### config.mk
export PLATFORM = ihp-sg13g2
export DESIGN_NAME = s2p_frame_ctrl
export DESIGN_NICKNAME = d
export VERILOG_FILES = /design/src/rtl/s2p_frame_ctrl.sv
export SDC_FILE = /design/constraint.sdc
export NUM_CORES = 1
export LEC_CHECK = 0
export BUFFER_PORTS_ARGS = -buffer_cell sg13g2_buf_4
export CAP_MARGIN = 20
export CORE_MARGIN = 20
export CORE_UTILIZATION = 57
export CTS_CLUSTER_SIZE = 7
export DETAILED_ROUTE_END_ITERATION = 8
export PLACE_DENSITY_LB_ADDON = 0.12
export SYNTH_ARGS = -nofsm -noshare
export SYNTH_HDL_FRONTEND = slang
export SYNTH_SLANG_ARGS = --single-unit
### constraint.sdc
create_clock -name clk -period 1.23 [get_ports clk]
set_clock_uncertainty 0.15 [all_clocks]
set_input_delay 0.123 -clock clk [delete_from_list [all_inputs] [get_ports clk]]
set_output_delay 0.123 -clock clk [all_outputs]
set_load 0.02 [all_outputs]
### src/rtl/s2p_frame_ctrl.sv
// Frame sequencer for the FFT-1024 serial-to-4-parallel converter: framing, converter control, quad flags.
// Build option: define S2P_SOP_RESYNC_EN to restart framing on a mid-frame SOP.
module s2p_frame_ctrl #(
    parameter int unsigned FRAME_LEN  = 1024,
    parameter int unsigned CNT_W      = 10,
    parameter int unsigned IDX_W      = 8,
    parameter int unsigned GAP_CYCLES = 4
) (
    input  logic             clk,
    input  logic             rst,
    input  logic             in_valid,
    input  logic             in_sop,
    output logic             in_ready,
    input  logic             fft_ready,
    output logic             s2p_enable,
    output logic [1:0]       s2p_counter,
    output logic             quad_valid,
    output logic [IDX_W-1:0] quad_idx,
    output logic             frame_start,
    output logic             frame_done,
    output logic             sop_err
);

    localparam int unsigned      GAP_W    = (GAP_CYCLES > 1) ? $clog2(GAP_CYCLES) : 1;
    localparam int unsigned      GAP_LOAD = (GAP_CYCLES > 0) ? GAP_CYCLES - 1 : 0;
    localparam logic [CNT_W-1:0] LAST_K   = CNT_W'(FRAME_LEN - 1);
    localparam logic [IDX_W-1:0] LAST_IDX = IDX_W'(FRAME_LEN / 4 - 1);

    typedef enum logic [1:0] {
        S_IDLE,
        S_FILL,
        S_FLUSH,
        S_GAP
    } state_e;

    state_e           state_q, state_d;
    logic [CNT_W-1:0] k_q, k_d;
    logic [GAP_W-1:0] gap_q, gap_d;
    logic             qv_q, qv_d;
    logic [IDX_W-1:0] idx_q, idx_d;
    logic             fs_q, fs_d;
    logic             fd_q, fd_d;
    logic             err_q, err_d;

    logic accept;
    logic sop_mid;
    logic resync;

    assign in_ready = fft_ready && (state_q == S_IDLE || state_q == S_FILL);
    assign accept   = in_valid && in_ready;
    assign sop_mid  = accept && in_sop && (state_q == S_FILL);

`ifdef S2P_SOP_RESYNC_EN
    assign resync = sop_mid;
`else
    assign resync = 1'b0;
`endif

    assign quad_valid  = qv_q;
    assign quad_idx    = idx_q;
    assign frame_start = fs_q;
    assign frame_done  = fd_q;
    assign sop_err     = err_q;

    // Counter (k+3) mod 4 makes counter 3 land on samples 4q, so each quad moves out one sample late.
    always_comb begin
        s2p_enable  = 1'b0;
        s2p_counter = k_q[1:0] + 2'd3;
        unique case (state_q)
            S_IDLE: s2p_enable = accept && in_sop;
            S_FILL: begin
                s2p_enable = accept;
                if (resync) s2p_counter = 2'd3;
            end
            S_FLUSH: begin
                s2p_enable  = fft_ready;
                s2p_counter = 2'd3;
            end
            default: ;
        endcase
    end

    always_comb begin
        state_d = state_q;
        k_d     = k_q;
        gap_d   = gap_q;
        qv_d    = 1'b0;
        idx_d   = idx_q;
        fs_d    = 1'b0;
        fd_d    = 1'b0;
        err_d   = 1'b0;
        unique case (state_q)
            S_IDLE: begin
                if (accept && in_sop) begin
                    k_d     = CNT_W'(1);
                    fs_d    = 1'b1;
                    state_d = S_FILL;
                end
            end
            S_FILL: begin
                if (accept) begin
                    err_d = in_sop;
                    if (resync) begin
                        k_d  = CNT_W'(1);
                        fs_d = 1'b1;
                    end else begin
                        // k is never 0 here, so a k%4==0 accept always completes quad k/4-1.
                        if (k_q[1:0] == 2'd0) begin
                            qv_d  = 1'b1;
                            idx_d = IDX_W'(k_q[CNT_W-1:2]) - IDX_W'(1);
                        end
                        if (k_q == LAST_K) begin
                            k_d     = '0;
                            state_d = S_FLUSH;
                        end else begin
                            k_d = k_q + CNT_W'(1);
                        end
                    end
                end
            end
            S_FLUSH: begin
                if (fft_ready) begin
                    qv_d  = 1'b1;
                    idx_d = LAST_IDX;
                    fd_d  = 1'b1;
                    if (GAP_CYCLES == 0) begin
                        state_d = S_IDLE;
                    end else begin
                        state_d = S_GAP;
                        gap_d   = GAP_W'(GAP_LOAD);
                    end
                end
            end
            S_GAP: begin
                if (gap_q == '0) state_d = S_IDLE;
                else gap_d = gap_q - GAP_W'(1);
            end
            default: state_d = S_IDLE;
        endcase
    end

    always_ff @(posedge clk) begin
        if (rst) begin
            state_q <= S_IDLE;
            k_q     <= '0;
            gap_q   <= '0;
            qv_q    <= 1'b0;
            idx_q   <= '0;
            fs_q    <= 1'b0;
            fd_q    <= 1'b0;
            err_q   <= 1'b0;
        end else begin
            state_q <= state_d;
            k_q     <= k_d;
            gap_q   <= gap_d;
            qv_q    <= qv_d;
            idx_q   <= idx_d;
            fs_q    <= fs_d;
            fd_q    <= fd_d;
            err_q   <= err_d;
        end
    end

    a_done_is_last_quad : assert property (@(posedge clk) disable iff (rst)
        fd_q |-> (qv_q && idx_q == LAST_IDX));

    a_fill_k_nonzero : assert property (@(posedge clk) disable iff (rst)
        (state_q == S_FILL) |-> (k_q != '0));

endmodule
### ihp-sg13g2_excerpts/config.mk
# From ihp-sg13g2/config.mk (excerpt)
# A value set with ?= is a default, which the design's own settings replace.
export DONT_USE_CELLS += \
sg13g2_lgcp_1 \
sg13g2_sighold \
sg13g2_slgcp_1 \
sg13g2_dfrbp_2
export IO_PLACER_V ?= Metal2
export IO_PLACER_H ?= Metal3
export MIN_ROUTING_LAYER    ?= Metal2
export MAX_ROUTING_LAYER    ?= Metal5
### ihp-sg13g2_excerpts/tech.lef
# From ihp-sg13g2/lef/sg13g2_tech.lef (excerpt)
LAYER Metal1
  TYPE ROUTING ;
  DIRECTION HORIZONTAL ;
  PITCH 0.42 ;
  WIDTH 0.16 ;
END Metal1
LAYER Metal2
  TYPE ROUTING ;
  DIRECTION VERTICAL ;
  PITCH 0.48 ;
  WIDTH 0.20 ;
END Metal2
LAYER Metal3
  TYPE ROUTING ;
  DIRECTION HORIZONTAL ;
  PITCH 0.42 ;
  WIDTH 0.20 ;
END Metal3
LAYER Metal4
  TYPE ROUTING ;
  DIRECTION VERTICAL ;
  PITCH 0.48 ;
  WIDTH 0.20 ;
END Metal4
LAYER Metal5
  TYPE ROUTING ;
  DIRECTION HORIZONTAL ;
  PITCH 0.42 ;
  WIDTH 0.20 ;
END Metal5
# From ihp-sg13g2/lef/sg13g2_stdcell.lef (excerpt)
SITE CoreSite
  CLASS CORE ;
  SIZE 0.48 BY 3.78 ;
END CoreSite
### ihp-sg13g2_excerpts/setRC.tcl
# From ihp-sg13g2/setRC.tcl (excerpt)
# Resistance in kohm and capacitance in pF, per um of wire. Final timing uses extracted values instead.
set_layer_rc -layer Metal2 -resistance 2.53519E-03 -capacitance 1.69121E-04
set_layer_rc -layer Metal3 -resistance 1.54329E-03 -capacitance 1.82832E-04
set_layer_rc -layer Metal4 -resistance 6.31424E-04 -capacitance 1.66454E-04
set_layer_rc -layer Metal5 -resistance 6.84051E-04 -capacitance 8.57431E-05
set_wire_rc -signal -resistance 2.07259E-03 -capacitance 1.73072E-04
set_wire_rc -clock -resistance 2.48603E-03 -capacitance 1.44812E-04
### ihp-sg13g2_excerpts/cells.lib
/* Parts of the Liberty data used for synthesis and timing (excerpt, values as in the source).
   Cells: for some kinds of gate, the type with the most total area after synthesis of run 1. Some
   cells of the worst setup path after synthesis of run 1 are included. Delay tables are given for
   some arcs of that path, cut to the rows and columns near its slews and loads. Of an arc's
   conditions, only those that set its delay on the path are kept. Further tables are examples, with
   their first few index points only. Everything else is left out. */
/* ihp-sg13g2/lib/sg13g2_stdcell_typ_1p20V_25C.lib */
library (sg13g2_stdcell_typ_1p20V_25C) {
  delay_model : table_lookup;
  capacitive_load_unit (1,pf);
  leakage_power_unit : "1pW";
  time_unit : "1ns";
  voltage_unit : "1V";
  nom_temperature : 25;
  nom_voltage : 1.2;
  operating_conditions (sg13g2_stdcell_typ_1p20V_25C) {
    process : 1;
    temperature : 25;
    voltage : 1.2;
  }
  power_lut_template (POWER_7x7ds1) {
    variable_1 : input_transition_time;
    variable_2 : total_output_net_capacitance;
  }
  lu_table_template (TIMING_DELAY_7x7ds1) {
    variable_1 : input_net_transition;
    variable_2 : total_output_net_capacitance;
  }
  power_lut_template (passive_POWER_7x1ds1) {
    variable_1 : input_transition_time;
  }
  cell (sg13g2_buf_8) {
    area : 23.5872;
    cell_leakage_power : 692.69;
    pin (X) {
      direction : "output";
      function : "A";
      timing () {
        related_pin : "A";
        timing_sense : positive_unate;
        timing_type : combinational;
        cell_rise (TIMING_DELAY_7x7ds1) {
          index_1 ("0.0186, 0.0966");
          index_2 ("0.001, 0.1872, 0.312");
          values ( \
            "0.0558704, 0.128711, 0.172578", \
            "0.0936785, 0.167695, 0.211413" \
          );
        }
      }
    }
    pin (A) {
      direction : "input";
      capacitance : 0.00856578;
      rise_capacitance : 0.00870885;
      fall_capacitance : 0.00842272;
    }
  }
  cell (sg13g2_dfrbpq_1) {
    area : 48.9888;
    cell_leakage_power : 510.516;
    pin (Q) {
      direction : "output";
      function : "IQ";
      timing () {
        related_pin : "CLK";
        timing_sense : non_unate;
        timing_type : rising_edge;
        cell_rise (TIMING_DELAY_7x7ds1) {
          index_1 ("0.0186, 0.0966, 0.174");
          index_2 ("0.001, 0.0234");
          values ( \
            "0.156312, 0.221556", \
            "0.193883, 0.259702", \
            "0.219552, 0.28525" \
          );
        }
      }
    }
    pin (CLK) {
      direction : "input";
      capacitance : 0.00276968;
      rise_capacitance : 0.00296935;
      fall_capacitance : 0.00253673;
      internal_power () {
        rise_power (passive_POWER_7x1ds1) {
          index_1 ("0.0186, 0.0966, 0.174");
          values ( \
            "0.0110468, 0.0106605, 0.0106869" \
          );
        }
      }
    }
    pin (D) {
      direction : "input";
      capacitance : 0.00141962;
      rise_capacitance : 0.00140953;
      fall_capacitance : 0.00142972;
    }
    pin (RESET_B) {
      direction : "input";
      capacitance : 0.00508666;
      rise_capacitance : 0.00509659;
      fall_capacitance : 0.00507838;
    }
    ff (IQ,IQN) {
      clear : "RESET_B'";
      clocked_on : "CLK";
      next_state : "D";
    }
  }
  cell (sg13g2_nand3_1) {
    area : 9.072;
    pin (Y) {
      direction : "output";
      function : "!(A*B*C)";
      timing () {
        related_pin : "C";
        timing_sense : negative_unate;
        timing_type : combinational;
        cell_fall (TIMING_DELAY_7x7ds1) {
          index_1 ("0.0966, 0.174, 0.3294, 0.6408");
          index_2 ("0.001, 0.0234");
          values ( \
            "0.0828929, 0.223763", \
            "0.099889, 0.250183", \
            "0.123249, 0.295429", \
            "0.153729, 0.37037" \
          );
        }
      }
    }
    pin (A) {
      direction : "input";
      capacitance : 0.00287977;
      rise_capacitance : 0.00291574;
      fall_capacitance : 0.0028438;
    }
    pin (B) {
      direction : "input";
      capacitance : 0.00300949;
      rise_capacitance : 0.00311491;
      fall_capacitance : 0.00290407;
    }
    pin (C) {
      direction : "input";
      capacitance : 0.00297917;
      rise_capacitance : 0.00310025;
      fall_capacitance : 0.00285809;
    }
  }
  cell (sg13g2_nor3_1) {
    area : 9.072;
    cell_leakage_power : 95.0841;
    pin (Y) {
      direction : "output";
      function : "!(A+B+C)";
      internal_power () {
        related_pin : "C";
        rise_power (POWER_7x7ds1) {
          index_1 ("0.0186, 0.0966");
          index_2 ("0.001, 0.0234");
          values ( \
            "0.00333837, 0.00370559", \
            "0.00318666, 0.00346449" \
          );
        }
      }
    }
    pin (A) {
      direction : "input";
      capacitance : 0.00301098;
      rise_capacitance : 0.00297013;
      fall_capacitance : 0.00305182;
    }
    pin (B) {
      direction : "input";
      capacitance : 0.00302226;
      rise_capacitance : 0.00301265;
      fall_capacitance : 0.00303188;
    }
    pin (C) {
      direction : "input";
      capacitance : 0.00289876;
      rise_capacitance : 0.00297618;
      fall_capacitance : 0.00282134;
    }
  }
  cell (sg13g2_nor4_1) {
    area : 10.8864;
    pin (Y) {
      direction : "output";
      function : "!(A+B+C+D)";
      timing () {
        related_pin : "D";
        timing_sense : negative_unate;
        timing_type : combinational;
        cell_rise (TIMING_DELAY_7x7ds1) {
          index_1 ("0.0966, 0.174, 0.3294");
          index_2 ("0.001, 0.0234, 0.039");
          values ( \
            "0.0957404, 0.36616, 0.550425", \
            "0.114737, 0.393262, 0.577371", \
            "0.142229, 0.450934, 0.636209" \
          );
        }
      }
    }
    pin (A) {
      direction : "input";
      capacitance : 0.00298675;
      rise_capacitance : 0.0029524;
      fall_capacitance : 0.00302109;
    }
    pin (B) {
      direction : "input";
      capacitance : 0.003003;
      rise_capacitance : 0.00299387;
      fall_capacitance : 0.00301212;
    }
    pin (C) {
      direction : "input";
      capacitance : 0.00297233;
      rise_capacitance : 0.00298617;
      fall_capacitance : 0.00295848;
    }
    pin (D) {
      direction : "input";
      capacitance : 0.00283259;
      rise_capacitance : 0.00292446;
      fall_capacitance : 0.00274073;
    }
  }
  cell (sg13g2_o21ai_1) {
    area : 9.072;
    cell_leakage_power : 126.64;
    pin (Y) {
      direction : "output";
      function : "!((A1+A2)*B1)";
      timing () {
        related_pin : "B1";
        timing_sense : negative_unate;
        timing_type : combinational;
        when : "(!A1 * A2)";
        cell_rise (TIMING_DELAY_7x7ds1) {
          index_1 ("0.0186, 0.0966, 0.174");
          index_2 ("0.001, 0.0234, 0.039");
          values ( \
            "0.0262113, 0.103863, 0.156151", \
            "0.049992, 0.147256, 0.200681", \
            "0.0625123, 0.18345, 0.241251" \
          );
        }
      }
    }
    pin (A1) {
      direction : "input";
      capacitance : 0.00337155;
      rise_capacitance : 0.00346418;
      fall_capacitance : 0.00327892;
    }
    pin (A2) {
      direction : "input";
      capacitance : 0.0033406;
      rise_capacitance : 0.00352754;
      fall_capacitance : 0.00315366;
    }
    pin (B1) {
      direction : "input";
      capacitance : 0.00320963;
      rise_capacitance : 0.00329962;
      fall_capacitance : 0.00311964;
    }
  }
}
* Word level (Yosys, flattened, before mapping)
Index checks and enable logic that the tools add are counted.
** Storage, ports and cells
- Register bits :: 26
- Input port bits :: 5
- Output and inout port bits :: 16
- Word-level logic and storage cells :: 67
** Operators by class
- $add $sub $neg :: 4
- Equality and inequality tests :: 11
- Muxes and demuxes :: 23
- Bitwise logic cells :: 4
- Reductions and logical operators :: 17
** Operator list (count)
- 10-bit two-way mux :: 3
- 8-bit two-way mux :: 3
- 10-bit case mux with 2 select lines :: 1
- 8-bit case mux with 2 select lines :: 1
- 2-bit two-way mux :: 7
- 10-bit by 1-bit adder with 10-bit output (second input constant) :: 1
- 10-bit == test (second input constant) :: 1
- 2-bit inequality test (second input constant) :: 4
- 2-bit case mux with 4 select lines :: 1
- 8-bit by 1-bit subtractor with 8-bit output (second input constant) :: 1
- 2-bit zero test :: 3
- 2-bit by 1-bit inequality test with 1-bit output (second input constant) :: 3
- 3-bit AND reduction :: 2
- 2-bit nonzero test :: 3
- 5-bit AND reduction :: 1
- 2-bit == test (second input constant) :: 2
- 1-bit two-way mux :: 4
- 1-bit NOT :: 4
- 2-bit case mux with 2 select lines :: 1
- 4-bit AND reduction :: 1
- 2-bit OR reduction :: 2
- 1-bit logical AND :: 3
- 1-bit case mux with 3 select lines :: 1
- 3-bit OR reduction :: 1
- other kinds (5) :: 5

* Longest topological paths before layout
Gate-level depths: netlist of run 1.
- Word-level depth :: 7
- Depth in mapped cells :: 6
- Depth with buffers taken out :: 4

* Worst setup path before layout of run 1
No wires, ideal clock.
- Path kind :: register to register
- Start :: reg k_q[0]
- End :: reg k_q[7]
- Library setup time :: 0.128 ns
- Data arrival time :: 0.836 ns
- Data required time :: 0.952 ns
- Slack :: 0.116 ns
- Stages on the path, launching flop included :: 6
- Path buffers :: 1
- Clock period less this slack :: 1.114 ns
- Cell sequence :: dfrbpq_1 buf_8 nand4_1 nor4_1 nand3_1 o21ai_1
** On the way
- Longest elaborated chain between the ends :: 4
- Elaborated cells between the ends (all ways) :: 5
- Classes of those cells :: 1 x add/sub; 1 x eq/ne; 3 x mux
** Ends and longest elaborated chain
- start: declaration :: RTL line 37 : logic [CNT_W-1:0] k_q, k_d;
- start signal: assignment :: RTL line 154 : k_q <= k_d;
- 10-bit by 1-bit adder with 10-bit output or 10-bit == test (tied branches) :: RTL line 116, 112
- 10-bit two-way mux * :: RTL line 112 : if (k_q == LAST_K) begin
- 10-bit two-way mux * :: RTL line 101 : if (accept) begin
- 10-bit case mux with 2 select lines * :: RTL line 92 : unique case (state_q)
Mark *: on every way between the ends. The rest lies on a longest branch, timed or not. The select of a mux whose other input is x is not followed.
A chain may end at the register's enable or synchronous reset.

* Worst setup path after layout of run 1
- Start :: in in_sop
- End :: out s2p_enable
** On the way
- Longest elaborated chain between the ends :: 2
** Ends and longest elaborated chain
- start: declaration :: RTL line 12 : input logic in_sop,
- 1-bit logical AND :: RTL line 70 : S_IDLE: s2p_enable = accept && in_sop;
- 1-bit case mux with 3 select lines :: RTL line 69 : unique case (state_q)
- end: declaration :: RTL line 15 : output logic s2p_enable,
Every way passes these cells.

* Cells and area after synthesis of run 1, for the excerpt's cell types
** Instances and area
- dfrbpq_1 :: count 26, total area 1273.7 um^2
- nor3_1 :: count 19, total area 172.4 um^2
- o21ai_1 :: count 12, total area 108.9 um^2
- buf_8 :: count 4, total area 94.3 um^2
- nand3_1 :: count 6, total area 54.4 um^2
- nor4_1 :: count 3, total area 32.7 um^2
- types not in the excerpt (26) :: count 105, total area 988.7 um^2
- all cells :: count 175, total area 2725.0 um^2

* Cell delays on the worst setup path before layout of run 1
No wires, ideal clock.
** Start of the path
- Path kind :: register to register
- Clock arrival at the launching flip-flop :: 0.0000 ns
** Arc by arc
- dfrbpq_1 :: timing arc CLK to Q, edges rise to rise, slew at the input 0.0000 ns, load capacitance 0.0137 pF, cell delay 0.1842 ns
- buf_8 :: timing arc A to X, edges rise to rise, slew at the input 0.0658 ns, load capacitance 0.0373 pF, cell delay 0.0931 ns
- nand4_1 :: timing arc A to Y, edges rise to fall, slew at the input 0.0339 ns, load capacitance 0.0143 pF, cell delay 0.1693 ns
- nor4_1 :: timing arc D to Y, edges fall to rise, slew at the input 0.1899 ns, load capacitance 0.0093 pF, cell delay 0.2225 ns
- nand3_1 :: timing arc C to Y, edges rise to fall, slew at the input 0.2318 ns, load capacitance 0.0031 pF, cell delay 0.1236 ns
- o21ai_1 :: timing arc B1 to Y, edges fall to rise, slew at the input 0.0692 ns, load capacitance 0.0014 pF, cell delay 0.0433 ns
** At the end point
- Data arrival time :: 0.8358 ns
- Data required time :: 0.9521 ns
- Slack :: 0.1163 ns

==> results.md, run 1 <==
* Nets at 247
* Worst path slowest cell: dlygate4sd3_1
* DRC at 0
* Hold-critical path depth at 4
* Placed wire-length estimate at 4030 um
* Ant. Diodes at 0
* Die Area at 11900 um2
* Starting density of the core at 61.8%
* Core area at 4410 um2
* H-tree levels at 2
* Via density at 6.03
* TritonCTS Sinks at 26
* Metal4 wire len at 239 um
* Die H at 109 um
* Switching power summed over all nets at 0.246 mW
* Seq. cell area at 1280 um2
* Tapcells at 0
* Share of cells above drive strength 1 at 19.8%
* Total number of vias at 1460
* Post-synthesis sequential area ratio at 46.7%
* Gr usage total at 6.08%
* Flop2flop setup slack at 60 ps
* Site row count at 17
* Relative slew margins at 93.0%
* Yosys warns at 1
* CP max stage delay at 360 ps
* Leak at 85.5 nW
* CTS Buf Count at 5
* Setup TNS at 0 ps
* Pin count of the biggest net entering global routing at 9
* Mapped Cells at 175
* Routed WL per cell at 21.2 um
* Mapped Area at 2730 um2
* Syn-to-layout area delta at 24.3%
* Critical Path RT at 960 ps
* Fillers at 184
* R2r endpoint: k_q[9]
* CP delay by family, top: buffers and inverters
* Reg2Reg Depth at 5
* Routed wl Metal3 at 1950 um
* P per Cell Area at 453 nW/um2
* CP bufs+invs at 3
* IO Port Bufs at 20
* Worst-path cell chain: dlygate4sd3_1, buf_4, nor2_1, nand3b_1, nand2_1, buf_4
* Final hold violation count at 0
* DRT Metal2 WL at 2940 um
* Final WL at 5130 um
* DRT Pass-1 Iters at 4
* Min-Delay Endpoint: state_q[0]
* CTS tree: done
* Routed Antenna Nets at 0
* GP Congestion at 0.504
* CTS max path bufs at 2
* Final slew viol count at 0
* Sw Share at 16.1%
* Max Freq at 0.852 GHz
* Final period util at 95.4%
* Multi-input logic area at 1250 um2
* Clk pwr share at 16.9%
* First-pass GRT wire length at 8260 um
* Worst Hold Class: in -> reg
* Finished Cell Area at 3390 um2
* CP arrival at 900 ps
* Post-synth cell types at 32
* I/O pin count at 21
* Initial antenna violation count at 0
* FF+latch count, synth at 26
* Hold path startpoint: fft_ready
* Critical Path Fanout Max at 3
* Unrepaired setup endpoints after global routing: false
* Worst skew pair latency at 210 ps
* Power Internal at 1.29 mW
* Max-fanout violation count at 0
* CP most frequent cell: buf_4
* Outcome: completed
* Startpoint types: primary input
* Die W at 109 um
* Synthesized area per cell at 15.6 um2
* Initial DRC count at 138
* WS Path Type: in -> out
* DP Area at 3190 um2
* Max-cap violation count at 0
* Crit end category: output pin
* Reg-to-Reg Start: k_q[3]
* Minimum clock period at 1170 ps
* Worst slew pin tran at 176 ps
* Vias in the first global route at 1358
* Flop pwr share at 75.2%
* Comb pwr share at 7.9%
* Overflow after GRT at 0
* Worst vdd ir at 3.65 mV
* Final setup violation count at 0
* Clk root buf: buf_2
* Clock transition at path regs at 70 ps
-- cell usage after synthesis (all sizes together) --
cell / instances / share of area (%)
a221oi: 4 / 2.1
tiehi: 1 / 0.27
a21o: 1 / 0.47
nor3: 20 / 6.9
a21oi: 10 / 3.3
nand4: 3 / 1.2
dfrbpq: 26 / 47
nand2: 13 / 3.6
or4: 3 / 1.6
buf: 13 / 6.1
xor2: 1 / 0.53
nand2b: 6 / 2.0
xnor2: 3 / 1.6
and3: 1 / 0.47
o21ai: 12 / 4.0
or2: 1 / 0.33
mux2: 1 / 0.67
a22oi: 5 / 2.0
and2: 3 / 1.0
nand3: 6 / 2.0
inv: 10 / 2.0
nor4: 5 / 2.8
and4: 1 / 0.53
nand3b: 2 / 0.93
nor2b: 5 / 1.7
nor2: 19 / 5.2
-- timing repair --
item                       CTS  global route
gates resized for setup      1            15
cloned                       0             0
pin swaps                    0             2
setup buffers                0             4
setup endpoints to repair    2            17
hold endpoints to repair     4             0
hold buffers                 3             0
-- power groups by stage --
stage	registers [mW]	logic (mW)	clock network [mW]
2_1_floorplan	1.18	0.0628	0
3_3_place_gp	1.18	0.103	0
3_5_place_dp	1.18	0.106	0
4_1_cts	1.15	0.113	0.271
5_1_grt	1.15	0.130	0.292
6_report	1.15	0.121	0.259
-- layout make-up --
type / instances / share of cell area [%]
repair buffers: 48 / 16.2
inverters: 10 / 1.61
multi-input cells: 125 / 37.0
clock buffers: 5 / 1.34
flip-flops and latches: 26 / 37.9
clock inverters: 2 / 0.321
tie cells: 26 / 5.57
-- metal layers --
layer,track usage [%],vias up,share of wire [%]
Metal3,8.00,60,38
Metal5,0,-,0
Metal2,17.6,660,57
Metal4,0,0,4.7
Metal1,-,740,-
-- kinds of logic after synthesis --
group	synth area share [%]
XOR/XNOR	2.13
other	0.266
flip-flops	46.7
buffers and inverters	8.06
AO/OA/AOI/OAI	11.9
AND/OR/NAND/NOR	30.2
multiplexers	0.666
-- worst min-delay path, stage by stage --
cell	delay, ps
buf_4	80
a21oi_1	80
nor3_1	50
and2_1	70
-- sequential cells by signal (all words and copies together), names as in the netlist --
name,count
frame_done,1
frame_start,1
gap_q,2
k_q,10
quad_idx,8
quad_valid,1
sop_err,1
state_q,2
-- through the flow --
| stage | util (%) | hold WS (ps) | std cells | setup WS, ps | power [mW] |
|---|---|---|---|---|---|
| floorplan | - | 66.7 | 200 | 116 | 1.24 |
| global placement | 72.2 | 135 | 228 | 59.2 | 1.28 |
| detailed placement | 72.2 | 137 | 228 | 42.9 | 1.28 |
| CTS | 74.7 | 50.2 | 238 | 4.05 | 1.53 |
| global route | 76.8 | 39.2 | 242 | 4.26 | 1.57 |
| finish | 76.8 | 58.1 | 242 | 56.4 | 1.53 |
-- how the worst max path moves through the flow --
stage	from	endpoint	slack (ps)	depth (start not counted)
3_5_place_dp	k_q[1]	k_q[7]	40	4
6_report	in_sop	s2p_enable	60	6
3_3_place_gp	fft_ready	k_q[5]	60	6
4_1_cts	state_q[0]	s2p_counter[0]	4	5
2_1_floorplan	k_q[0]	k_q[7]	120	5
5_1_grt	k_q[2]	quad_idx[7]	4	4
-- cell usage in the layout (no fill, tap or decap), types with 10 or more instances in the layout --
cell	n
nor3_1	19
nand2_1	12
tiehi	26
nor2_1	18
o21ai_1	12
inv_1	12
buf_4	20
dfrbpq_1	20
buf_2	12
buf_1	17
a21oi_1	10
Power figures use the tool's default switching activity.
==> run 2, diff against run 1 <==
Settings changed: ABC_AREA set to 1.
==> run 2 against run 1 <==
  * The run now ends with setup timing unresolved
  * Utilization increased by 12 points
  * Worst setup slack got worse by 92 ps
  * Combinational power increased to 5.5 times the previous value
  * Non-clock buffer count increased by 17
  * Global-route usage increased by 0.87 points
  * Critical path depth increased by 2
  * Maximum frequency decreased by 7.3%
  * Flip-flop and latch count unchanged
  * Sequential power increased by 18%
==> results.md, run 2 <==
* First-pass GRT wire length at 8730 um (+5.7%)
* Site row count at 16 (-1)
* Metal4 wire len at 563 um (+140%)
* Most common library cell in the layout ignoring fill and taps: buf_1
* DRT Metal2 WL at 3050 um (+3.7%)
* Post-synthesis sequential area ratio at 50.3% (+3.5 points)
* Clock transition at path regs at 90 ps (+20 ps)
* CTS Buf Count at 5 (unchanged)
* Leak at 60.3 nW (-29%)
* CTS max path bufs at 2 (unchanged)
* Syn-to-layout area delta at 39.8%
* WS Path Type: reg -> reg
* Worst path slowest cell: dfrbpq_2
* Crit end category: flop
* Die Area at 11400 um2 (-4.5%)
* CP delay by family, top: compound AO/OA/AOI/OAI gates
* Startpoint types: flop
* Most flops, register: k_q
* P per Cell Area at 645 nW/um2 (+43%)
* Setup TNS at -128 ps (-128 ps)
* Final hold violation count at 0 (unchanged)
* Post-synth cell types at 27 (-16%)
* Max reg flops at 10 (unchanged)
* Synthesized area per cell at 14.5 um2 (-7.1%)
* Critical Path Fanout Max at 5 (+2)
* Top sig layer: Metal5
* Yosys warns at 1 (unchanged)
* Final setup violation count at 9 (+9)
* Max-cap violation count at 0 (unchanged)
* Routed wl Metal3 at 2250 um (+16%)
* Placed wire-length estimate at 3990 um (-0.89%)
* Multi-input logic area at 1160 um2 (-7.1%)
* Starting density of the core at 63.2% (+1.4 points)
* DP Area at 3090 um2 (-3.0%)
* Seq. cell area at 1280 um2 (unchanged)
* Unrepaired setup endpoints after global routing: true
* Worst Hold Class: in -> reg
* Finished Cell Area at 3540 um2 (+4.5%)
* Mapped Area at 2530 um2 (-7.1%)
* Pre-CTS WS at -48.4 ps (-91.3 ps)
* TritonCTS Sinks at 26 (unchanged)
* Critical Path RT at 1160 ps (+200 ps)
* GP Congestion at 0.478 (-5.2%)
* Tapcells at 0 (unchanged)
* FF+latch count, synth at 26 (unchanged)
* Worst setup margin at -35.8 ps (-92.2 ps)
* Routed WL per cell at 21.8 um (+2.9%)
* Most common library cells after synthesis: dfrbpq_1 (26), nor2_1 (25), inv_1 (24)
* Relative slew margins at 91.1% (-1.9 points)
* DRC at 0 (unchanged)
* Outcome: finished, violations left
* Mapped Cells at 175 (unchanged)
* Ys flop type: dfrbpq_1
* Minimum clock period at 1270 ps (+92.2 ps)
* Ant. Diodes at 0 (unchanged)
* CP most frequent cell: nand2_1
* Max Freq at 0.790 GHz (-7.3%)
* Die W at 107 um (-2.3%)
* Routed Antenna Nets at 0 (unchanged)
* Share of the synthesized area in the top cell type at 50.3% (+3.5 points)
* Overflow after GRT at 0 (unchanged)
* Final period util at 103% (+7.5 points)
* Worst vdd ir at 6.40 mV (+75%)
* Share of cells above drive strength 1 at 28.6% (+8.8 points)
* Initial antenna violation count at 0 (unchanged)
* Fillers at 113 (-39%)
* Via density at 5.70 (-5.5%)
* CP arrival at 1200 ps (+300 ps)
* Pin count of the biggest net entering global routing at 9 (unchanged)
* Final WL at 5870 um (+14%)
* H-tree levels at 2 (unchanged)
* DRT Pass-1 Iters at 4 (unchanged)
* Clk root buf: buf_2
* CTS tree: done
* IO Port Bufs at 20 (unchanged)
* Gr usage total at 6.96% (+0.87 points)
* Nets at 274 (+11%)
* Total number of vias at 1533 (+5.0%)
* CP max stage delay at 220 ps (-140 ps)
* CP bufs+invs at 1 (-2)
* Vias in the first global route at 1454 (+7.1%)
* Core area at 4010 um2 (-9.2%)
* Most common cell in the netlist: dfrbpq_1
* Initial DRC count at 121 (-12%)
* Commonest non-fill, non-tap cells in the layout: buf_1 (35), tiehi (26), inv_1 (21), dfrbpq_1 (20), buf_4 (19)
* Synth area leader: dfrbpq_1
* I/O pin count at 21 (unchanged)
* Max-fanout violation count at 0 (unchanged)
* Die H at 107 um (-2.3%)
* Final slew viol count at 0 (unchanged)
* Worst slew pin tran at 223 ps (+47.1 ps)
* Worst skew pair latency at 210 ps (about the same)
* Top cells by area, synth: dfrbpq_1 (50%), nor2_1 (7.2%), nor3_1 (6.8%), inv_1 (5.2%), nand2_1 (5.2%)
* Violated checks: setup timing
* Worst-path cell chain: buf_2, nand2_1, a21oi_2, a21o_1, nor2_2, nand2b_1, nand2_1, a21oi_1
## run 2: kinds of logic (layout without fill, tap and decap cells)
| logic type | after synthesis | count (layout) | share of synthesized area [%] |
|---|---|---|---|
| and+or+nand+nor | 87 | 87 | 30.1 |
| DFF | 26 | 26 | 50.3 |
| other | 1 | 26 | 0.287 |
| xor gates and xnor gates | 2 | 2 | 1.15 |
| AOI/OAI and AO/OA | 30 | 30 | 11.4 |
| buffers and inverters | 29 | 98 | 6.81 |
## run 2: timing repair
action,in CTS,in global routing
pin swaps,5,19
endpoints found under the setup margin,17,20
gates cloned,0,0
hold buffers,2,0
resized for setup,10,27
setup buffers,14,18
endpoints found under the hold margin,6,0
## run 2: metal layers
layer | up-vias | GRT usage [%]
Metal2 | 683 | 19.3
Metal5 | - | 0
Metal3 | 94 | 9.44
Metal1 | 754 | -
Metal4 | 2 | 0.392
## run 2: worst reg2reg max path, delay by kind of cell (launching register included)
family,cells,stage delay [ps]
buffers and inverters,1,110
and+or+nand+nor,4,330
AOI/OAI and AO/OA,3,330
DFF,1,220
## run 2: through the flow
step | total power, mW | instances | hold slack, ps | utilization (%)
3_5_place_dp | 1.91 | 232 | 144 | 77.2
5_1_grt | 2.38 | 269 | 38.7 | 88.4
2_1_floorplan | 1.68 | 200 | 31.7 | -
3_3_place_gp | 1.89 | 232 | 144 | 77.2
4_1_cts | 2.19 | 255 | 34.2 | 82.7
6_report | 2.28 | 269 | 23.2 | 88.4
## run 2: power breakdown
group	switching [mW]	internal [mW]	total (mW)
Sequential	0.0503	1.31	1.36
Combinational	0.381	0.285	0.666
Clock	0.175	0.0870	0.262
## run 2: worst paths after layout
check / start / to / slack (ps) / cells after the start
worst max register to register: state_q[1] / state_q[1] / -40 / 8
worst min-delay path: in_sop / frame_start / 20 / 5
worst max-delay path: state_q[1] / state_q[1] / -40 / 8
worst min register to register: quad_idx[2] / quad_idx[2] / 180 / 2
## run 2: area by class of cell
type,count,area share (%)
clock buffer,5,1.28
timing repair buffer,65,19.4
inverter,26,4.46
tie,26,5.33
clock inverter,2,0.308
sequential,26,36.3
multi-input combinational,119,32.9
==> run 3, diff against run 2 <==
Settings changed: CORE_MARGIN 20 to unset.
==> run 3 against run 2 <==
  * The run still ends with setup timing unresolved
  * Worst setup slack got worse by 160 ps
  * Flip-flop and latch count unchanged
  * First-iteration DRC count increased by 36%
  * Sequential share of layout area decreased by 0.26 points
  * Largest power group unchanged
==> results.md, run 3 (synthesis results as in run 2) <==
* Clk pwr share at 11.4% (about the same)
* Reg-to-Reg Start: state_q[1]
* Violated checks: setup timing
* Minimum clock period at 1430 ps (+160 ps)
* CP arrival at 1350 ps (+150 ps)
* CTS max path bufs at 2 (unchanged)
* Site row count at 17 (+1)
* Pin count of the biggest net entering global routing at 9 (unchanged)
* Max-cap violation count at 0 (unchanged)
* WS Path Type: reg -> reg
* Starting density of the core at 59.5% (-3.7 points)
* CTS Buf Count at 5 (unchanged)
* Outcome: finished, violations left
* CP delay by family, top: simple AND/OR/NAND/NOR gates
* Via density at 5.98 (+4.9%)
* Worst Hold Class: in -> reg
* Clk root buf: buf_2
* IO Port Bufs at 20 (unchanged)
* Final hold violation count at 0 (unchanged)
* Core area at 4260 um2 (+6.2%)
* DRT Metal2 WL at 3130 um (+2.5%)
* CP max stage delay at 220 ps (about the same)
* Routed WL per cell at 23.9 um (+9.7%)
* I/O pin count at 21 (unchanged)
* Die Area at 10300 um2 (-9.2%)
* TritonCTS Sinks at 26 (unchanged)
* Most common library cell in the layout ignoring fill and taps: tiehi
* Worst slew pin tran at 210 ps (-13.7 ps)
* Overflow after GRT at 0 (unchanged)
* First-pass GRT wire length at 8640 um (-0.99%)
* Leak at 72.4 nW (+20%)
* Ant. Diodes at 0 (unchanged)
* Tapcells at 0 (unchanged)
* Routed wl Metal3 at 2130 um (-5.2%)
* Nets at 263 (-4.0%)
* Clock transition at path regs at 100 ps (about the same)
* Crit end category: flop
* CP bufs+invs at 2 (+1)
* Initial DRC count at 164 (+36%)
* Critical Path Fanout Max at 7 (+2)
* Comb pwr share at 30.8% (+1.6 points)
* Worst setup margin at -195 ps (-160 ps)
* Max-fanout violation count at 0 (unchanged)
* Final setup violation count at 15 (+6)
* Placed wire-length estimate at 3650 um (-8.6%)
* Startpoint types: flop
* Unrepaired setup endpoints after global routing: true
* Max reg flops at 10 (unchanged)
* Gr usage total at 7.58% (+0.63 points)
* Worst vdd ir at 7.77 mV (+21%)
* Most flops, register: k_q
* Switching power summed over all nets at 0.618 mW (+2.1%)
* DRT Pass-1 Iters at 4 (unchanged)
* Final WL at 6180 um (+5.2%)
* Final period util at 116% (+13 points)
* Worst-path cell chain: nor2_2, nand2_2, nor2_2, buf_2, nand3b_1, nand2_2, buf_8, o21ai_1, nor2_1
* Die H at 102 um (-4.7%)
* H-tree levels at 2 (unchanged)
* Die W at 102 um (-4.7%)
* Syn-to-layout area delta at 40.0%
* Worst path slowest cell: dfrbpq_2
* Share of cells above drive strength 1 at 29.5% (+0.83 points)
* DRC at 0 (unchanged)
* Power Internal at 1.72 mW (+2.3%)
* Pre-CTS WS at 12.3 ps (+60.7 ps)
* Commonest non-fill, non-tap cells in the layout: tiehi (26), dfrbpq_1 (24), nor2_1 (22)
* Critical Path RT at 1150 ps (about the same)
* Max Freq at 0.702 GHz (-11%)
* Total number of vias at 1542 (+0.59%)
* Crit. Startpoint: state_q[1]
* GP Congestion at 0.469 (-1.9%)
* Final slew viol count at 0 (unchanged)
* Sw Share at 26.5% (-0.052 points)
* CTS tree: done
* P per Cell Area at 659 nW/um2 (+2.1%)
* Hold path startpoint: fft_ready
* Worst hold margin at 59.3 ps (+36.1 ps)
* Vias in the first global route at 1395 (-4.1%)
* Metal4 wire len at 914 um (+62%)
* Routed Antenna Nets at 0 (unchanged)
* Relative slew margins at 91.6% (+0.55 points)
* Worst skew pair latency at 220 ps (about the same)
* Flop pwr share at 57.7% (-1.7 points)
* Initial antenna violation count at 0 (unchanged)
-- run 3: changes by cell type in the layout (fill, tap and decap cells not counted), sizes merged --
cell  delta
buf     -11
-- run 3: final timing paths --
path	end	slack [ps]	cells after the start
setup / recovery	quad_idx[6]	-200	9
hold / removal	gap_q[1]	60	5
setup reg to reg	quad_idx[6]	-200	9
hold reg to reg	quad_idx[2]	180	2
-- run 3: layout make-up --
cell class	instances	area (um2)
Sequential cell	26	1280
Multi-Input combinational cell	119	1160
Fill cell	153	711
Timing Repair Buffer	54	700
Tie cell	26	189
Inverter	26	160
Clock buffer	5	45.4
Clock inverter	2	10.9
-- run 3: what timing repair did --
action	CTS	global route
setup buffers	16	5
pin swaps	5	13
endpoints found under the setup margin	8	23
hold buffers	3	0
endpoints found under the hold margin	6	0
resized for setup	14	24
cloned	0	0
-- run 3: power groups by stage --
| stage | logic [mW] | registers [mW] | clock network (mW) |
|---|---|---|---|
| 3_5_place_dp | 0.547 | 1.37 | 0 |
| 6_report | 0.720 | 1.35 | 0.267 |
| 5_1_grt | 0.778 | 1.36 | 0.306 |
| 4_1_cts | 0.607 | 1.35 | 0.269 |
| 3_3_place_gp | 0.536 | 1.37 | 0 |
| 2_1_floorplan | 0.254 | 1.42 | 0 |
-- run 3: stage by stage --
| step | util, % | instance area, um2 | TNS (ps) | instances | total power [mW] |
|---|---|---|---|---|---|
| 2_1_floorplan | - | 2710 | 0 | 200 | 1.68 |
| 3_3_place_gp | 73.3 | 3120 | 0 | 233 | 1.90 |
| 3_5_place_dp | 73.3 | 3120 | 0 | 233 | 1.92 |
| 4_1_cts | 79.7 | 3390 | -2.13 | 259 | 2.22 |
| 5_1_grt | 83.3 | 3550 | -3360 | 258 | 2.44 |
| 6_report | 83.3 | 3550 | -1470 | 258 | 2.34 |
-- run 3: worst reg2reg max path: stages (launching register included) --
cell and delay [ps]:
dfrbpq_2 220, nor2_2 80, nand2_2 90, nor2_2 80
buf_2 100, nand3b_1 190, nand2_2 100, buf_8 100
o21ai_1 70, nor2_1 90
-- run 3: metal layers --
layer	GRT usage (%)	share of wire, %
Metal5	0	0
Metal2	20.9	51
Metal3	9.81	35
Metal4	1.46	15
